[config.mk]
export PLATFORM = asap7
export DESIGN_NAME = vxm_scheduler_flat
export DESIGN_NICKNAME = d
export VERILOG_FILES = /design/src/rtl/vxm_sched_if.sv /design/src/rtl/vxm_scheduler.sv /design/src/flat_wrapper.sv
export SDC_FILE = /design/constraint.sdc
export NUM_CORES = 1
export LEC_CHECK = 0
export BUFFER_PORTS_ARGS = -buffer_cell BUFx2_ASAP7_75t_R
export CAP_MARGIN = 15
export CORE_MARGIN = 0.75
export CORE_UTILIZATION = 40
export CORNER = BC
export CTS_BUF_LIST = BUFx2_ASAP7_75t_R
export DETAILED_ROUTE_END_ITERATION = 7
export GPL_ROUTABILITY_DRIVEN = 0
export HOLD_SLACK_MARGIN = 8.0
export PLACE_DENSITY = 0.75
export SLEW_MARGIN = 20
export SYNTH_ARGS = -nofsm -noshare
export SYNTH_HDL_FRONTEND = slang
export SYNTH_SLANG_ARGS = --single-unit
[constraint.sdc]
# times in ps, capacitances in fF
create_clock -name clk -period 420 [get_ports clk]
set_clock_uncertainty 10 [all_clocks]
set_input_delay 42 -clock clk [delete_from_list [all_inputs] [get_ports clk]]
set_output_delay 42 -clock clk [all_outputs]
set_load 1 [all_outputs]
[src/rtl/vxm_sched_if.sv]
// Requester/issue/completion bundle between the instruction front end and vxm_scheduler.
interface vxm_sched_if #(
  parameter int CNT_W  = 8,
  parameter int ADDR_W = 8
);
  logic [1:0]             req_valid;
  logic [1:0]             req_ready;
  logic [1:0][1:0]        req_op;
  logic [1:0][ADDR_W-1:0] req_base;
  logic [1:0][CNT_W-1:0]  req_count;
  logic [1:0][3:0]        req_tag;
  logic                   vxm_enable;
  logic [1:0]             vxm_operation;
  logic [ADDR_W-1:0]      srf_rd_addr;
  logic                   res_valid;
  logic [ADDR_W-1:0]      res_addr;
  logic                   done;
  logic [3:0]             done_tag;
  logic                   done_err;
  logic                   busy;

  modport master (
    output req_valid, req_op, req_base, req_count, req_tag,
    input  req_ready, vxm_enable, vxm_operation, srf_rd_addr, res_valid, res_addr,
    input  done, done_tag, done_err, busy
  );

  modport slave (
    input  req_valid, req_op, req_base, req_count, req_tag,
    output req_ready, vxm_enable, vxm_operation, srf_rd_addr, res_valid, res_addr,
    output done, done_tag, done_err, busy
  );
endinterface

[src/rtl/vxm_scheduler.sv]
// Two-requester round-robin scheduler streaming vector operands into the VXM.
// Optional macro VXM_SCHED_ILLEGAL_OP_TRAP_EN: non-zero ops complete at once with done_err.
//
// state | meaning
// IDLE  | waiting for a request; only state that grants
// ISSUE | vxm_enable high, one operand address per cycle
// DRAIN | last result still in flight
// DONE  | one-cycle completion pulse
module vxm_scheduler #(
  parameter int CNT_W  = 8,
  parameter int ADDR_W = 8
) (
  input  logic        clk,
  input  logic        rst,
  vxm_sched_if.slave  bus
);
  typedef enum logic [1:0] {IDLE, ISSUE, DRAIN, DONE} state_t;

  state_t            state_q, state_d;
  logic              last_q;
  logic [1:0]        gnt;
  logic              accept;
  logic              sel;
  logic              trap;
  logic [1:0]        op_q;
  logic [ADDR_W-1:0] addr_q;
  logic [CNT_W-1:0]  rem_q;
  logic [3:0]        tag_q;
  logic              res_valid_q;
  logic [ADDR_W-1:0] res_addr_q;

  // On a tie, the requester that did not win last time is granted.
  always_comb begin
    gnt = 2'b00;
    if (state_q == IDLE) begin
      if (bus.req_valid == 2'b11) gnt = last_q ? 2'b01 : 2'b10;
      else                        gnt = bus.req_valid;
    end
  end

  assign accept = |gnt;
  assign sel    = gnt[1];

`ifdef VXM_SCHED_ILLEGAL_OP_TRAP_EN
  logic err_q;
  assign trap = (bus.req_op[sel] != 2'b00);
  always_ff @(posedge clk) begin
    if (rst)         err_q <= 1'b0;
    else if (accept) err_q <= trap;
  end
  assign bus.done_err = (state_q == DONE) & err_q;
`else
  assign trap         = 1'b0;
  assign bus.done_err = 1'b0;
`endif

  always_ff @(posedge clk) begin
    if (rst) state_q <= IDLE;
    else     state_q <= state_d;
  end

  always_comb begin
    state_d = state_q;
    case (state_q)
      IDLE: begin
        if (accept)
          state_d = ((bus.req_count[sel] == '0) || trap) ? DONE : ISSUE;
      end
      ISSUE:   if (rem_q == CNT_W'(1)) state_d = DRAIN;
      DRAIN:   state_d = DONE;
      DONE:    state_d = IDLE;
      default: state_d = IDLE;
    endcase
  end

  always_ff @(posedge clk) begin
    if (rst) begin
      last_q      <= 1'b1;
      op_q        <= '0;
      addr_q      <= '0;
      rem_q       <= '0;
      tag_q       <= '0;
      res_valid_q <= 1'b0;
      res_addr_q  <= '0;
    end else begin
      res_valid_q <= (state_q == ISSUE);
      if (state_q == ISSUE) res_addr_q <= addr_q;
      if (accept) begin
        last_q <= sel;
        op_q   <= bus.req_op[sel];
        addr_q <= bus.req_base[sel];
        rem_q  <= bus.req_count[sel];
        tag_q  <= bus.req_tag[sel];
      end else if (state_q == ISSUE) begin
        addr_q <= addr_q + ADDR_W'(1);
        rem_q  <= rem_q - CNT_W'(1);
      end
    end
  end

  assign bus.req_ready     = gnt;
  assign bus.vxm_enable    = (state_q == ISSUE);
  assign bus.vxm_operation = op_q;
  assign bus.srf_rd_addr   = addr_q;
  assign bus.res_valid     = res_valid_q;
  assign bus.res_addr      = res_addr_q;
  assign bus.done          = (state_q == DONE);
  assign bus.done_tag      = tag_q;
  assign bus.busy          = (state_q != IDLE);
endmodule

[src/flat_wrapper.sv]
// flat-port wrapper written by rule: the top's interface ports become plain ports
module vxm_scheduler_flat 
#(
  parameter int CNT_W  = 8,
  parameter int ADDR_W = 8
)
  (clk, rst, bus_req_valid, bus_req_op, bus_req_base, bus_req_count, bus_req_tag, bus_req_ready, bus_vxm_enable, bus_vxm_operation, bus_srf_rd_addr, bus_res_valid, bus_res_addr, bus_done, bus_done_tag, bus_done_err, bus_busy);
  vxm_sched_if #(.CNT_W(CNT_W), .ADDR_W(ADDR_W)) bus_i ();
  input  logic clk;
  input  logic rst;
  input wire logic [$bits(bus_i.req_valid)-1:0] bus_req_valid;
  input wire logic [$bits(bus_i.req_op)-1:0] bus_req_op;
  input wire logic [$bits(bus_i.req_base)-1:0] bus_req_base;
  input wire logic [$bits(bus_i.req_count)-1:0] bus_req_count;
  input wire logic [$bits(bus_i.req_tag)-1:0] bus_req_tag;
  output wire logic [$bits(bus_i.req_ready)-1:0] bus_req_ready;
  output wire logic [$bits(bus_i.vxm_enable)-1:0] bus_vxm_enable;
  output wire logic [$bits(bus_i.vxm_operation)-1:0] bus_vxm_operation;
  output wire logic [$bits(bus_i.srf_rd_addr)-1:0] bus_srf_rd_addr;
  output wire logic [$bits(bus_i.res_valid)-1:0] bus_res_valid;
  output wire logic [$bits(bus_i.res_addr)-1:0] bus_res_addr;
  output wire logic [$bits(bus_i.done)-1:0] bus_done;
  output wire logic [$bits(bus_i.done_tag)-1:0] bus_done_tag;
  output wire logic [$bits(bus_i.done_err)-1:0] bus_done_err;
  output wire logic [$bits(bus_i.busy)-1:0] bus_busy;
  assign bus_i.req_valid = bus_req_valid;
  assign bus_i.req_op = bus_req_op;
  assign bus_i.req_base = bus_req_base;
  assign bus_i.req_count = bus_req_count;
  assign bus_i.req_tag = bus_req_tag;
  assign bus_req_ready = bus_i.req_ready;
  assign bus_vxm_enable = bus_i.vxm_enable;
  assign bus_vxm_operation = bus_i.vxm_operation;
  assign bus_srf_rd_addr = bus_i.srf_rd_addr;
  assign bus_res_valid = bus_i.res_valid;
  assign bus_res_addr = bus_i.res_addr;
  assign bus_done = bus_i.done;
  assign bus_done_tag = bus_i.done_tag;
  assign bus_done_err = bus_i.done_err;
  assign bus_busy = bus_i.busy;
  vxm_scheduler #(.CNT_W(CNT_W), .ADDR_W(ADDR_W)) u_core (.clk(clk), .rst(rst), .bus(bus_i));
endmodule
[asap7_excerpts/config.mk]
# Some lines of asap7/config.mk
# The design's config.mk overrides what is set with ?=.
export DONT_USE_CELLS          = *x1p*_ASAP7* *xp*_ASAP7*
export DONT_USE_CELLS          += SDF* ICG*
export IO_PLACER_H             ?= M4
export IO_PLACER_V             ?= M5
export MIN_ROUTING_LAYER       ?= M2
export MIN_CLK_ROUTING_LAYER   ?= M4
export MAX_ROUTING_LAYER       ?= M7
[asap7_excerpts/tech.lef]
# Some lines of asap7/lef/asap7_tech_1x_201209.lef
LAYER M1
  TYPE ROUTING ;
  DIRECTION VERTICAL ;
  PITCH 0.036 ;
  WIDTH 0.018 ;
END M1
LAYER M2
  TYPE ROUTING ;
  DIRECTION HORIZONTAL ;
  WIDTH 0.018 ;
  PITCH 0.045 0.036 ;
END M2
LAYER M3
  TYPE ROUTING ;
  DIRECTION VERTICAL ;
  PITCH 0.036 ;
  WIDTH 0.018 ;
END M3
LAYER M4
  TYPE ROUTING ;
  DIRECTION HORIZONTAL ;
  PITCH 0.048 ;
  WIDTH 0.024 ;
END M4
LAYER M5
  TYPE ROUTING ;
  DIRECTION VERTICAL ;
  PITCH 0.048 ;
  WIDTH 0.024 ;
END M5
LAYER M6
  TYPE ROUTING ;
  DIRECTION HORIZONTAL ;
  PITCH 0.064 ;
  WIDTH 0.032 ;
END M6
LAYER M7
  TYPE ROUTING ;
  DIRECTION VERTICAL ;
  PITCH 0.064 ;
  WIDTH 0.032 ;
  TYPE ROUTING ;
  DIRECTION VERTICAL ;
END M7
# Some lines of asap7/lef/asap7sc7p5t_28_R_1x_220121a.lef
SITE asap7sc7p5t
  CLASS CORE ;
  SIZE 0.054 BY 0.270 ;
END asap7sc7p5t
[asap7_excerpts/setRC.tcl]
# Some lines of asap7/setRC.tcl
# Resistance in kohm and capacitance in fF, per um of wire. Final timing uses extracted values instead.
set_layer_rc -layer M2 -resistance 4.62311E-02 -capacitance 1.84542E-01
set_layer_rc -layer M3 -resistance 3.63251E-02 -capacitance 1.53955E-01
set_layer_rc -layer M4 -resistance 2.03083E-02 -capacitance 1.89434E-01
set_layer_rc -layer M5 -resistance 1.93005E-02 -capacitance 1.71593E-01
set_layer_rc -layer M6 -resistance 1.18619E-02 -capacitance 1.76146E-01
set_layer_rc -layer M7 -resistance 1.25311E-02 -capacitance 1.47030E-01
set_wire_rc -signal -resistance 3.23151E-02 -capacitance 1.73323E-01
set_wire_rc -clock -resistance 5.13971E-02 -capacitance 1.44549E-01
[asap7_excerpts/cells.lib]
/* Parts of the Liberty data used for synthesis and timing (excerpt, values as in the source). It
   holds, for a selection of cell families, the type with the most instances after synthesis (run
   1). Some cells of the worst setup path after synthesis (run 1) are included. Some of that path's
   arcs have their delay table, with only the index points near the path's slews and loads. Of an
   arc's conditions, only those that set its delay on the path are kept. The other tables are
   samples, cut to their first index points. All files have the units and conditions of the first.
   Everything else is left out. */
/* asap7/lib/NLDM/asap7sc7p5t_INVBUF_RVT_FF_nldm_220122.lib.gz */
library (asap7sc7p5t_INVBUF_RVT_FF_nldm_211120) {
  delay_model : table_lookup;
  capacitive_load_unit (1,ff);
  leakage_power_unit : "1pW";
  time_unit : "1ps";
  voltage_unit : "1V";
  input_threshold_pct_fall : 50;
  input_threshold_pct_rise : 50;
  nom_temperature : 0;
  nom_voltage : 0.77;
  output_threshold_pct_fall : 50;
  output_threshold_pct_rise : 50;
  slew_lower_threshold_pct_fall : 10;
  slew_lower_threshold_pct_rise : 10;
  slew_upper_threshold_pct_fall : 90;
  slew_upper_threshold_pct_rise : 90;
  operating_conditions (PVT_0P77V_0C) {
    process : 1;
    temperature : 0;
    voltage : 0.77;
  }
  lu_table_template (delay_template_7x7_x1) {
    variable_1 : input_net_transition;
    variable_2 : total_output_net_capacitance;
  }
  cell (BUFx6f_ASAP7_75t_R) {
    area : 0.1458;
    pin (Y) {
      direction : output;
      function : "A";
      max_capacitance : 184.32;
      timing () {
        related_pin : "A";
        timing_sense : positive_unate;
        timing_type : combinational;
        cell_fall (delay_template_7x7_x1) {
          index_1 ("20, 40");
          index_2 ("5.76, 11.52");
          values ( \
            "18.0847, 20.795", \
            "22.59, 25.426" \
          );
        }
      }
    }
    pin (A) {
      direction : input;
      capacitance : 1.33316;
    }
  }
  cell (INVx1_ASAP7_75t_R) {
    area : 0.04374;
    leakage_power () {
      value : 32.6162;
    }
    pin (Y) {
      direction : output;
      function : "!A";
      max_capacitance : 46.08;
    }
    pin (A) {
      direction : input;
      capacitance : 0.683716;
    }
  }
}
/* asap7/lib/NLDM/asap7sc7p5t_OA_RVT_FF_nldm_211120.lib.gz */
library (asap7sc7p5t_OA_RVT_FF_nldm_211120) {
  lu_table_template (delay_template_7x7_x1) {
    variable_1 : input_net_transition;
    variable_2 : total_output_net_capacitance;
  }
  cell (OAI21x1_ASAP7_75t_R) {
    area : 0.11664;
    pin (Y) {
      direction : output;
      function : "(!A1 * !A2) + (!B)";
      max_capacitance : 46.08;
      timing () {
        related_pin : "B";
        timing_sense : negative_unate;
        timing_type : combinational;
        when : "(!A1 * A2)";
        cell_fall (delay_template_7x7_x1) {
          index_1 ("10, 20, 40");
          index_2 ("2.88, 5.76, 11.52, 23.04");
          values ( \
            "12.2977, 18.1639, 29.6751, 52.5956", \
            "15.2334, 21.1872, 32.652, 55.5896", \
            "19.3571, 26.8192, 38.8282, 61.7045" \
          );
        }
      }
    }
    pin (A1) {
      direction : input;
      capacitance : 1.23921;
    }
    pin (A2) {
      direction : input;
      capacitance : 1.07892;
    }
    pin (B) {
      direction : input;
      capacitance : 1.37889;
    }
  }
}
/* asap7/lib/NLDM/asap7sc7p5t_SIMPLE_RVT_FF_nldm_211120.lib.gz */
library (asap7sc7p5t_SIMPLE_RVT_FF_nldm_250407) {
  lu_table_template (delay_template_7x7) {
    variable_1 : input_net_transition;
    variable_2 : total_output_net_capacitance;
  }
  power_lut_template (power_template_7x7) {
    variable_1 : input_transition_time;
    variable_2 : total_output_net_capacitance;
  }
  cell (AND2x2_ASAP7_75t_R) {
    area : 0.08748;
    cell_leakage_power : 91.3895;
    leakage_power () {
      value : 91.3895;
    }
    pin (Y) {
      direction : output;
      function : "(A * B)";
      max_capacitance : 92.16;
      internal_power () {
        related_pin : "B";
        rise_power (power_template_7x7) {
          index_1 ("5, 10");
          index_2 ("1.44, 2.88, 5.76");
          values ( \
            "0.577474, 0.596758, 0.615319", \
            "0.568742, 0.585598, 0.606037" \
          );
        }
      }
    }
    pin (A) {
      direction : input;
      capacitance : 0.565527;
    }
    pin (B) {
      direction : input;
      capacitance : 0.577011;
    }
  }
  cell (AND3x4_ASAP7_75t_R) {
    area : 0.20412;
    pin (Y) {
      direction : output;
      function : "(A * B * C)";
      max_capacitance : 184.32;
      timing () {
        related_pin : "B";
        timing_sense : positive_unate;
        timing_type : combinational;
        cell_rise (delay_template_7x7) {
          index_1 ("5, 10");
          index_2 ("2.88, 5.76");
          values ( \
            "20.2671, 23.2201", \
            "21.4105, 24.361" \
          );
        }
      }
    }
    pin (A) {
      direction : input;
      capacitance : 1.08526;
    }
    pin (B) {
      direction : input;
      capacitance : 1.04071;
    }
    pin (C) {
      direction : input;
      capacitance : 1.07619;
    }
  }
}
/* asap7/lib/NLDM/asap7sc7p5t_SEQ_RVT_FF_nldm_220123.lib */
library (asap7sc7p5t_SEQ_RVT_FF_nldm_220123) {
  lu_table_template (delay_template_7x7) {
    variable_1 : input_net_transition;
    variable_2 : total_output_net_capacitance;
  }
  power_lut_template (passive_power_template_7x1) {
    variable_1 : input_transition_time;
  }
  cell (DFFHQNx1_ASAP7_75t_R) {
    area : 0.2916;
    leakage_power () {
      value : 150.698;
    }
    pin (QN) {
      direction : output;
      function : "IQN";
      max_capacitance : 46.08;
      timing () {
        related_pin : "CLK";
        timing_sense : non_unate;
        timing_type : rising_edge;
        cell_rise (delay_template_7x7) {
          index_1 ("5, 10, 20");
          index_2 ("0.72, 1.44");
          values ( \
            "33.7549, 37.0862", \
            "35.3278, 38.6193", \
            "37.8917, 41.225" \
          );
        }
      }
    }
    pin (CLK) {
      direction : input;
      capacitance : 0.52201;
      internal_power () {
        when : "(!D * !QN)";
        fall_power (passive_power_template_7x1) {
          index_1 ("5, 10, 20");
          values ( \
            "0.729938, 0.724046, 0.718802" \
          );
        }
      }
    }
    pin (D) {
      direction : input;
      capacitance : 0.62135;
    }
    ff (IQN,IQNN) {
      clocked_on : "CLK";
      next_state : "!D";
    }
  }
}
After elaboration in Yosys (flattened, before gate mapping)
Index checks and enable logic that the tools add are counted.
Storage, ports and cells
  register bits after elaboration: 34
  input bits: 48
  output and inout port bits: 29
  word-level logic and storage cells: 43
Operators by class
  $add $sub $neg: 2
  order comparisons: 1
  eq/ne operators: 7
  multiplexer cells: 19
  reduce and logical (&&, ||, !) cells: 6
Operator list (count)
  8-bit two-way mux: 8
  2-bit two-way mux: 8
  8-bit by 1-bit adder with 8-bit output, second input constant: 1
  8-bit by 1-bit == test with 1-bit output, second input constant: 1
  8-bit zero test: 1
  4-bit two-way mux: 2
  2-bit one-hot mux with 4 select lines: 1
  8-bit by 1-bit subtractor with 8-bit output, second input constant: 1
  2-bit == test, second input constant: 3
  2-bit by 1-bit inequality test with 1-bit output, second input constant: 2
  2-bit nonzero test: 2
  2-bit by 1-bit == test with 1-bit output, second input constant: 1
  2-bit zero test: 1
  1-bit by 2-bit < comparator with 1-bit output, second input constant: 1
  2-bit AND reduction: 1
  2-bit OR reduction: 1

Depth between registers and ports, before layout
Gate-level depths: netlist (run 1).
  depth after elaboration: 9
  gate-level depth with buffers: 8
  depth with buffers taken out: 6

Worst setup path after synthesis (run 1)
OpenSTA, ideal clock, no wires.
  path kind: flip-flop to flip-flop
  from: register u_core.state_q[0]
  to: register u_core.addr_q[6] (netlist: u_core.bus.srf_rd_addr[6])
  setup time: 10.1 ps
  arrival: 179.0 ps
  data required time: 399.9 ps
  setup slack: 220.9 ps
  stages on the path, launching flop included: 8
  buffers on the path: 2
  period minus slack after synthesis: 199.1 ps
  cells stage by stage: DFFHQNx1 BUFx6f AND3x4 OAI21x1 BUFx6f AND2x2 OA33x2 OA211x2
Between the ends
  cells in the longest elaborated chain, start to end: 5
  elaborated cells between the ends (all ways): 8
  those cells by class: 1 x eq/ne; 4 x mux; 3 x reduce/logical
Ends and longest elaborated chain
  start: declaration: line vxm_scheduler.sv:19  | state_t state_q, state_d;
  start signal: assignment: line vxm_scheduler.sv:59  | else state_q <= state_d;
  2-bit zero test: line vxm_scheduler.sv:35  | if (state_q == IDLE) begin
  2-bit two-way mux: line vxm_scheduler.sv:35
  8-bit two-way mux (implied by the code) (2 in series): line vxm_scheduler.sv:91  | addr_q <= bus.req_base[sel];
  8-bit two-way mux: line vxm_scheduler.sv:88  | if (accept) begin
  end signal: assignment: line vxm_scheduler.sv:91
  end signal: assignment: line vxm_scheduler.sv:95  | addr_q <= addr_q + ADDR_W'(1);
  end: declaration: line vxm_scheduler.sv:26  | logic [ADDR_W-1:0] addr_q;
Several ways; a longest one is shown, not always the timed one. The select of a mux whose other input is x is not followed.
A chain may end at the register's enable or synchronous reset.

Worst setup path after layout (run 1)
  from: register u_core.state_q[1]
  to: output port bus_req_ready[1]
Between the ends
  cells in the longest elaborated chain, start to end: 2
Ends and longest elaborated chain
  2-bit zero test: line vxm_scheduler.sv:35
  2-bit two-way mux: line vxm_scheduler.sv:35
  end: declaration: line flat_wrapper.sv:16  | output wire logic [$bits(bus_i.req_ready)-1:0] bus_req_ready;
Every way passes these cells.

Cells and area after synthesis (run 1), for the excerpt's cell types
Cells by type
  INVx1: count 35, total area 1.531 sq um
  DFFHQNx1: count 34, total area 9.914 sq um
  AND2x2: count 33, total area 2.887 sq um
  BUFx6f: count 3, total area 0.437 sq um
  OAI21x1: count 2, total area 0.233 sq um
  AND3x4: count 1, total area 0.204 sq um
  types not in the excerpt (23): count 152, total area 14.901 sq um
  total: count 260, total area 30.108 sq um

Worst setup path after synthesis (run 1), arc by arc
OpenSTA, ideal clock, no wires.
Start of the path
  path kind: flip-flop to flip-flop
  launch clock arrival: 0.0 ps
Arc by arc
  DFFHQNx1: arc CLK->QN, edge in and out rise->rise, slew at the input 0.0 ps, fanout 1, load capacitance 1.33 fF, arc delay 35.1 ps
  BUFx6f: arc A->Y, edge in and out rise->rise, slew at the input 16.7 ps, fanout 9, load capacitance 6.24 fF, arc delay 16.4 ps
  AND3x4: arc B->Y, edge in and out rise->rise, slew at the input 9.8 ps, fanout 4, load capacitance 2.84 fF, arc delay 21.3 ps
  OAI21x1: arc B->Y, edge in and out rise->fall, slew at the input 10.3 ps, fanout 7, load capacitance 6.17 fF, arc delay 19.1 ps
  BUFx6f: arc A->Y, edge in and out fall->fall, slew at the input 32.8 ps, fanout 10, load capacitance 5.83 fF, arc delay 21.0 ps
  AND2x2: arc B->Y, edge in and out fall->fall, slew at the input 9.3 ps, fanout 1, load capacitance 0.55 fF, arc delay 13.9 ps
  OA33x2: arc A2->Y, edge in and out fall->fall, slew at the input 5.2 ps, fanout 1, load capacitance 0.43 fF, arc delay 26.9 ps
  OA211x2: arc B->Y, edge in and out fall->fall, slew at the input 9.3 ps, fanout 1, load capacitance 0.62 fF, arc delay 25.3 ps
At the end point
  arrival: 179.0 ps
  data required time: 399.9 ps
  setup slack: 220.9 ps

==> results.json, run 1 <==
{
  "num_antenna_cells": 0,
  "worstSetupEndpointType": "output port",
  "area_delta_synth_final_pct": 21.0,
  "synth_top_cells_by_area": "DFFHQNx1_ASAP7_75t_R 33%, AND2x2_ASAP7_75t_R 9.6%, OA211x2_ASAP7_75t_R 8.9%",
  "max_cap_viol_count": 0,
  "drive_gt1_share_pct": 50.0,
  "slowest_stage": "DFFHQNx1_ASAP7_75t_R",
  "ff2ff_setup_slack_ps": 135,
  "path_class": "reg -> out",
  "finalCritPeriodShare_pct": 77.5,
  "dpl.cell_count": 380,
  "whs_path_depth": 2,
  "static_leak_nw": 22.5,
  "clock-root-buffer": "BUFx2_ASAP7_75t_R",
  "wl_per_cell_um": 1.63,
  "clock_sinks": 34,
  "run_status": "completed",
  "ant_nets": 0,
  "core_area_um2": 72.3,
  "power_density_mw_per_mm2": 21100,
  "critPathMaxFanout": 25,
  "final-max-slew-violation-count": 0,
  "cts_buffers": 5,
  "nNetsFinal": 373,
  "finalCriticalPeriod_ps": 326,
  "setup-tns-final_ps": 0,
  "ys_ff_latch": 34,
  "wl_m4_um": 68,
  "max_slew.worst_pin.slew_ps": 133,
  "yosysUniqueCellTypes": 29,
  "synth_nets": 308,
  "yosysTopAreaCell": "DFFHQNx1_ASAP7_75t_R",
  "min_from": "rst",
  "final_cell_mix": "81 x BUFx2_ASAP7_75t_R, 35 x INVx1_ASAP7_75t_R, 34 x DFFHQNx1_ASAP7_75t_R",
  "io-pin-count": 77,
  "hold_class": "in -> reg",
  "setup_viol": 0,
  "setup.worst_path.start_class": "register",
  "synth.cell_area_um2": 30.1,
  "ys_seq_area_share_pct": 32.9,
  "timing.slew.headroom_pct": 58.4,
  "reg2regPathDepth": 6,
  "residual_overflow_from_global_routing": 0,
  "cts_post_setup_buffers_inserted": 0,
  "grt_max_degree": 26,
  "post_cts.resized_instances": 0,
  "wl_m3_um": 286,
  "clkLatencyLatePin_ps": 38,
  "clk_transition_reported_paths_ps": 24,
  "cts_hold_buffers": 0,
  "synth.top_cell.area_share_pct": 32.9,
  "timing.critical_path.slowest_cell_delay_ps": 79,
  "top_layer_used": "M5",
  "m2_length_um": 254,
  "grt_pass1_vias": 2473,
  "max_freq_mhz": 3070,
  "grt_pass1_wl_mm": 1.05,
  "die-height_um": 10.2,
  "critical_r2r_launch": "u_core.state_q[1]",
  "routed_wirelength_um": 634,
  "layoutNonFillerInstCount": 388,
  "detailroute.via_count": 2469,
  "finalHoldViolations": 0,
  "dpl.hpwl_um": 497,
  "floorplan.initialDensity_pct": 41.6,
  "worst-endpoint-required_ps": 368,
  "syn_area_per_cell_um2": 0.116,
  "dr.first_iter.drc_count": 36,
  "track_usage_pct": 7.88,
  "dieWidth_um": 10.2,
  "rr_endpoint": "u_core.bus.srf_rd_addr[6]",
  "vdd_drop_max_v": 0.00369,
  "yosysWarningCount": 1,
  "clock_tree.buffer_depth": 2,
  "port-buffer-count": 75,
  "cts_tree": "done",
  "fin_util_pct": 50.4,
  "via_per_inst": 6.36,
  "drc": 0,
  "synthCells": 260,
  "drt_pre_antenna_iters": 2,
  "hold-path-endpoint": "u_core.bus.srf_rd_addr[1]",
  "path_cells": "AND3x4 > OAI21x1 > INVx3 > BUFx2",
  "floorplan.die_area_um2": 104,
  "final_common_cell": "BUFx2_ASAP7_75t_R",
  "placement_rows": 31,
  "rsz0062_at_grt": "no",
  "arrival_ps": 274,
  "cts.htree.levels": 2
}
==> kinds of logic after synthesis <==
logic type,Yosys count,synth area share (%)
AO/OA/AOI/OAI,75,26.5
flip-flops,34,32.9
AND/OR/NAND/NOR,92,28.1
other,1,0.145
XOR/XNOR,3,1.60
buffers and inverters,55,10.7
==> Yosys cell counts <==
library cell,number
AO21x1_ASAP7_75t_R,25
OR4x1_ASAP7_75t_R,1
AND5x1_ASAP7_75t_R,3
DFFHQNx1_ASAP7_75t_R,34
BUFx3_ASAP7_75t_R,3
NAND2x1_ASAP7_75t_R,14
OR3x1_ASAP7_75t_R,19
XNOR2x2_ASAP7_75t_R,3
NOR2x1_ASAP7_75t_R,6
INVx1_ASAP7_75t_R,35
TIELOx1_ASAP7_75t_R,1
BUFx6f_ASAP7_75t_R,3
BUFx2_ASAP7_75t_R,11
AO221x1_ASAP7_75t_R,1
OR5x1_ASAP7_75t_R,5
INVx2_ASAP7_75t_R,2
OA33x2_ASAP7_75t_R,2
AND3x1_ASAP7_75t_R,4
OA211x2_ASAP7_75t_R,23
OR2x2_ASAP7_75t_R,3
AND3x4_ASAP7_75t_R,1
AO32x1_ASAP7_75t_R,1
OA21x2_ASAP7_75t_R,12
AND4x1_ASAP7_75t_R,3
OAI21x1_ASAP7_75t_R,2
AND2x2_ASAP7_75t_R,33
AOI211x1_ASAP7_75t_R,1
INVx3_ASAP7_75t_R,1
AOI21x1_ASAP7_75t_R,8
==> report_power, final <==
group	total [mW]	switching [mW]	internal, mW
registers	0.271	0.0517	0.219
clock network	0.0621	0.0414	0.0206
logic	0.437	0.205	0.232
==> metrics by stage <==
step / instance area (um^2) / power [mW] / setup slack (ps) / hold WS, ps
finish: 36.4 / 0.770 / 94.3 / 11.5
global placement: 35.9 / 0.710 / 137 / 37.6
CTS: 36.4 / 0.772 / 97.4 / 11.2
global route: 36.4 / 0.800 / 81.2 / 11.5
floorplan: 30.1 / 0.647 / 221 / 36.1
detailed placement: 35.9 / 0.713 / 133 / 38.0
==> flip-flops by register name (all words and copies together) (netlist names) <==
register	flops
u_core.bus.done_tag	4
u_core.bus.res_addr	8
u_core.bus.res_valid	1
u_core.rem_q	8
u_core.last_q	1
u_core.state_q	2
u_core.bus.vxm_operation	2
u_core.bus.srf_rd_addr	8
==> how the worst max path moves through the flow <==
stage / endpoint / cells past startpoint / start / slack, ps
after floorplan: u_core.bus.srf_rd_addr[6] / 7 / u_core.state_q[0] / 221
after global placement: u_core.bus.srf_rd_addr[6] / 6 / u_core.state_q[1] / 137
after detailed placement: u_core.bus.srf_rd_addr[6] / 6 / u_core.state_q[1] / 133
after CTS: bus_req_ready[1] / 4 / u_core.state_q[1] / 97
after global routing: bus_req_ready[1] / 4 / u_core.state_q[1] / 81
final: bus_req_ready[1] / 4 / u_core.state_q[1] / 94
==> layer usage <==
metal	track usage, %	up-vias
M7	0	-
M5	2.23	0
M3	15.1	179
M1	-	1017
M6	0	0
M2	18.0	1235
M4	3.11	38
==> cell type report <==
cell class	instances	area, um^2
clock buffers	6	0.437
multi-input cells	170	16.9
clock inverters	2	0.117
tie cells	1	0.0437
flip-flops and latches	34	9.91
fillers	403	35.9
repair buffers	75	5.47
inverters	38	1.72
well taps	62	1.81
==> worst max-delay path: cells and delay by family (launching register included) <==
kind / cells / cell delay [ps]
AO/OA/AOI/OAI: 1 / 49
buffers and inverters: 2 / 65
flip-flops: 1 / 79
AND/OR/NAND/NOR: 1 / 34
(Power assumes the default switching activity.)
==> run 2, diff against run 1 <==
- PLACE_DENSITY: 0.75 -> 0.78
- clock period: 420 -> 290 ps (I/O delays scaled with it)
==> run 2 against run 1 <==
  * Worst hold slack lost 2.8 ps
  * Final area grew 2.7%
  * Highest routed layer unchanged
  * Cell count is 3.1% higher
  * Largest power group unchanged
  * First-iteration DRC count grew 22%
  * Sequential power increased by 41%
  * Critical path depth did not move
  * Routed wire length up 4.9%
==> results.json, run 2 (synthesized netlist as in run 1, its figures left out) <==
{
  "timing.slew.headroom_pct": 66.0,
  "setup-tns-final_ps": 0,
  "finalCriticalPeriod_ps": 267,
  "arrival_ps": 228,
  "dr.first_iter.drc_count": 44,
  "critPathMaxFanout": 21,
  "routed_wirelength_um": 665,
  "final_cell_mix": "88 x BUFx2_ASAP7_75t_R, 35 x INVx1_ASAP7_75t_R, 34 x DFFHQNx1_ASAP7_75t_R",
  "worstSetupEndpointType": "output port",
  "vdd_drop_max_v": 0.00577,
  "fin_util_pct": 51.8,
  "clkLatencyLatePin_ps": 41,
  "static_leak_nw": 23.3,
  "wl_per_cell_um": 1.66,
  "ant_nets": 0,
  "drive_gt1_share_pct": 51.8,
  "clk_transition_reported_paths_ps": 27,
  "nNetsFinal": 385,
  "dpl.hpwl_um": 521,
  "finalHoldViolations": 0,
  "hold_class": "in -> reg",
  "grt_max_degree": 26,
  "grt_pass1_vias": 2485,
  "cts_post_setup_buffers_inserted": 0,
  "area_delta_synth_final_pct": 24.3,
  "run_status": "completed",
  "via_per_inst": 6.49,
  "clock-root-buffer": "BUFx2_ASAP7_75t_R",
  "port-buffer-count": 75,
  "rsz0062_at_grt": "no",
  "cts.htree.levels": 2,
  "max_freq_mhz": 3750,
  "setup.worst_path.start_class": "register",
  "clock_tree.buffer_depth": 2,
  "grt_pass1_wl_mm": 1.08,
  "worst-endpoint-required_ps": 251,
  "die-height_um": 10.2,
  "clock_sinks": 34,
  "critical_r2r_launch": "u_core.state_q[0]",
  "power_density_mw_per_mm2": 30700,
  "min_from": "rst",
  "dieWidth_um": 10.2,
  "residual_overflow_from_global_routing": 0,
  "worstSetupStartpoint": "u_core.state_q[0]",
  "ff2ff_setup_slack_ps": 51,
  "drc": 0,
  "final_common_cell": "BUFx2_ASAP7_75t_R",
  "track_usage_pct": 8.20,
  "placement_rows": 31,
  "finalCritPeriodShare_pct": 91.9,
  "whs_path_depth": 3,
  "io-pin-count": 77,
  "max_slew.worst_pin.slew_ps": 109,
  "final-max-slew-violation-count": 0,
  "floorplan.die_area_um2": 104,
  "drt_pre_antenna_iters": 3,
  "core_area_um2": 72.3,
  "register_area_um2": 9.91,
  "detailroute.via_count": 2597,
  "path_class": "reg -> out",
  "multiInputGateArea_um2": 16.9,
  "num_antenna_cells": 0,
  "reg2regPathDepth": 6,
  "max_cap_viol_count": 0,
  "cts_tree": "done",
  "hold-path-endpoint": "u_core.rem_q[7]",
  "cts_buffers": 5,
  "floorplan.initialDensity_pct": 41.6,
  "nFillCells": 409,
  "rr_endpoint": "u_core.bus.srf_rd_addr[6]",
  "setup_viol": 0
}
## run 2: cell types whose count changed in the layout (fill, tap and decap cells not counted)
cell / change
BUFx2_ASAP7_75t_R: +7
BUFx3_ASAP7_75t_R: +4
INVx2_ASAP7_75t_R: -2
INVx3_ASAP7_75t_R: +2
INVx5_ASAP7_75t_R: +1
## run 2: cell type report
type                            instances  share of cell area (%)
Timing Repair Buffer                   87                    17.1
Clock buffer                            5                   0.974
Tie cell                                1                   0.117
Clock inverter                          3                   0.662
Sequential cell                        34                    26.5
Multi-Input combinational cell        170                    45.2
Tap cell                               62                    4.83
Inverter                               38                    4.60
## run 2: worst max path at each step
stage          slack, ps                        end  cells after the start
6_report              23           bus_req_ready[1]                      4
4_1_cts               24           bus_req_ready[1]                      4
5_1_grt               12           bus_req_ready[1]                      4
3_3_place_gp          51  u_core.bus.srf_rd_addr[6]                      6
3_5_place_dp          46  u_core.bus.srf_rd_addr[6]                      6
2_1_floorplan         91  u_core.bus.srf_rd_addr[6]                      7
## run 2: what timing repair did
action / in CTS / in global routing
hold buffers: 8 / 0
endpoints found under the setup margin: 0 / 0
endpoints found under the hold margin: 8 / 0
gates resized for setup: 0 / 0
## run 2: stage by stage
step	hold slack [ps]	cells	power [mW]	setup WS [ps]	cell area [um^2]
detailed placement	38.7	384	1.05	45.8	36.2
global route	8.25	400	1.19	11.9	37.4
global placement	37.6	384	1.04	50.9	36.2
CTS	8.07	400	1.15	24.5	37.4
finish	8.66	400	1.15	23.4	37.4
floorplan	35.5	260	0.938	90.9	30.1
## run 2: critical path: stages, from the launching register on
cell	delay, ps
DFFHQNx1_ASAP7_75t_R	60
AND3x4_ASAP7_75t_R	28
OAI21x1_ASAP7_75t_R	34
INVx3_ASAP7_75t_R	36
BUFx2_ASAP7_75t_R	22
## run 2: layer usage
layer / wire length, um / up-vias / part of all wire [%] / GRT usage (%)
M1: - / 1041 / - / -
M4: 76 / 41 / 11 / 3.11
M3: 312 / 199 / 47 / 16.4
M5: 22 / 0 / 3.3 / 2.23
M6: 0 / 0 / 0 / 0
M2: 254 / 1316 / 38 / 18.1
M7: 0 / - / 0 / 0
## run 2: report_power, final
part           internal, mW  total (mW)  switching, mW  leakage [nW]
logic                 0.351       0.664          0.313          17.5
clock network        0.0303       0.101         0.0703         0.397
registers             0.317       0.383         0.0654          5.46
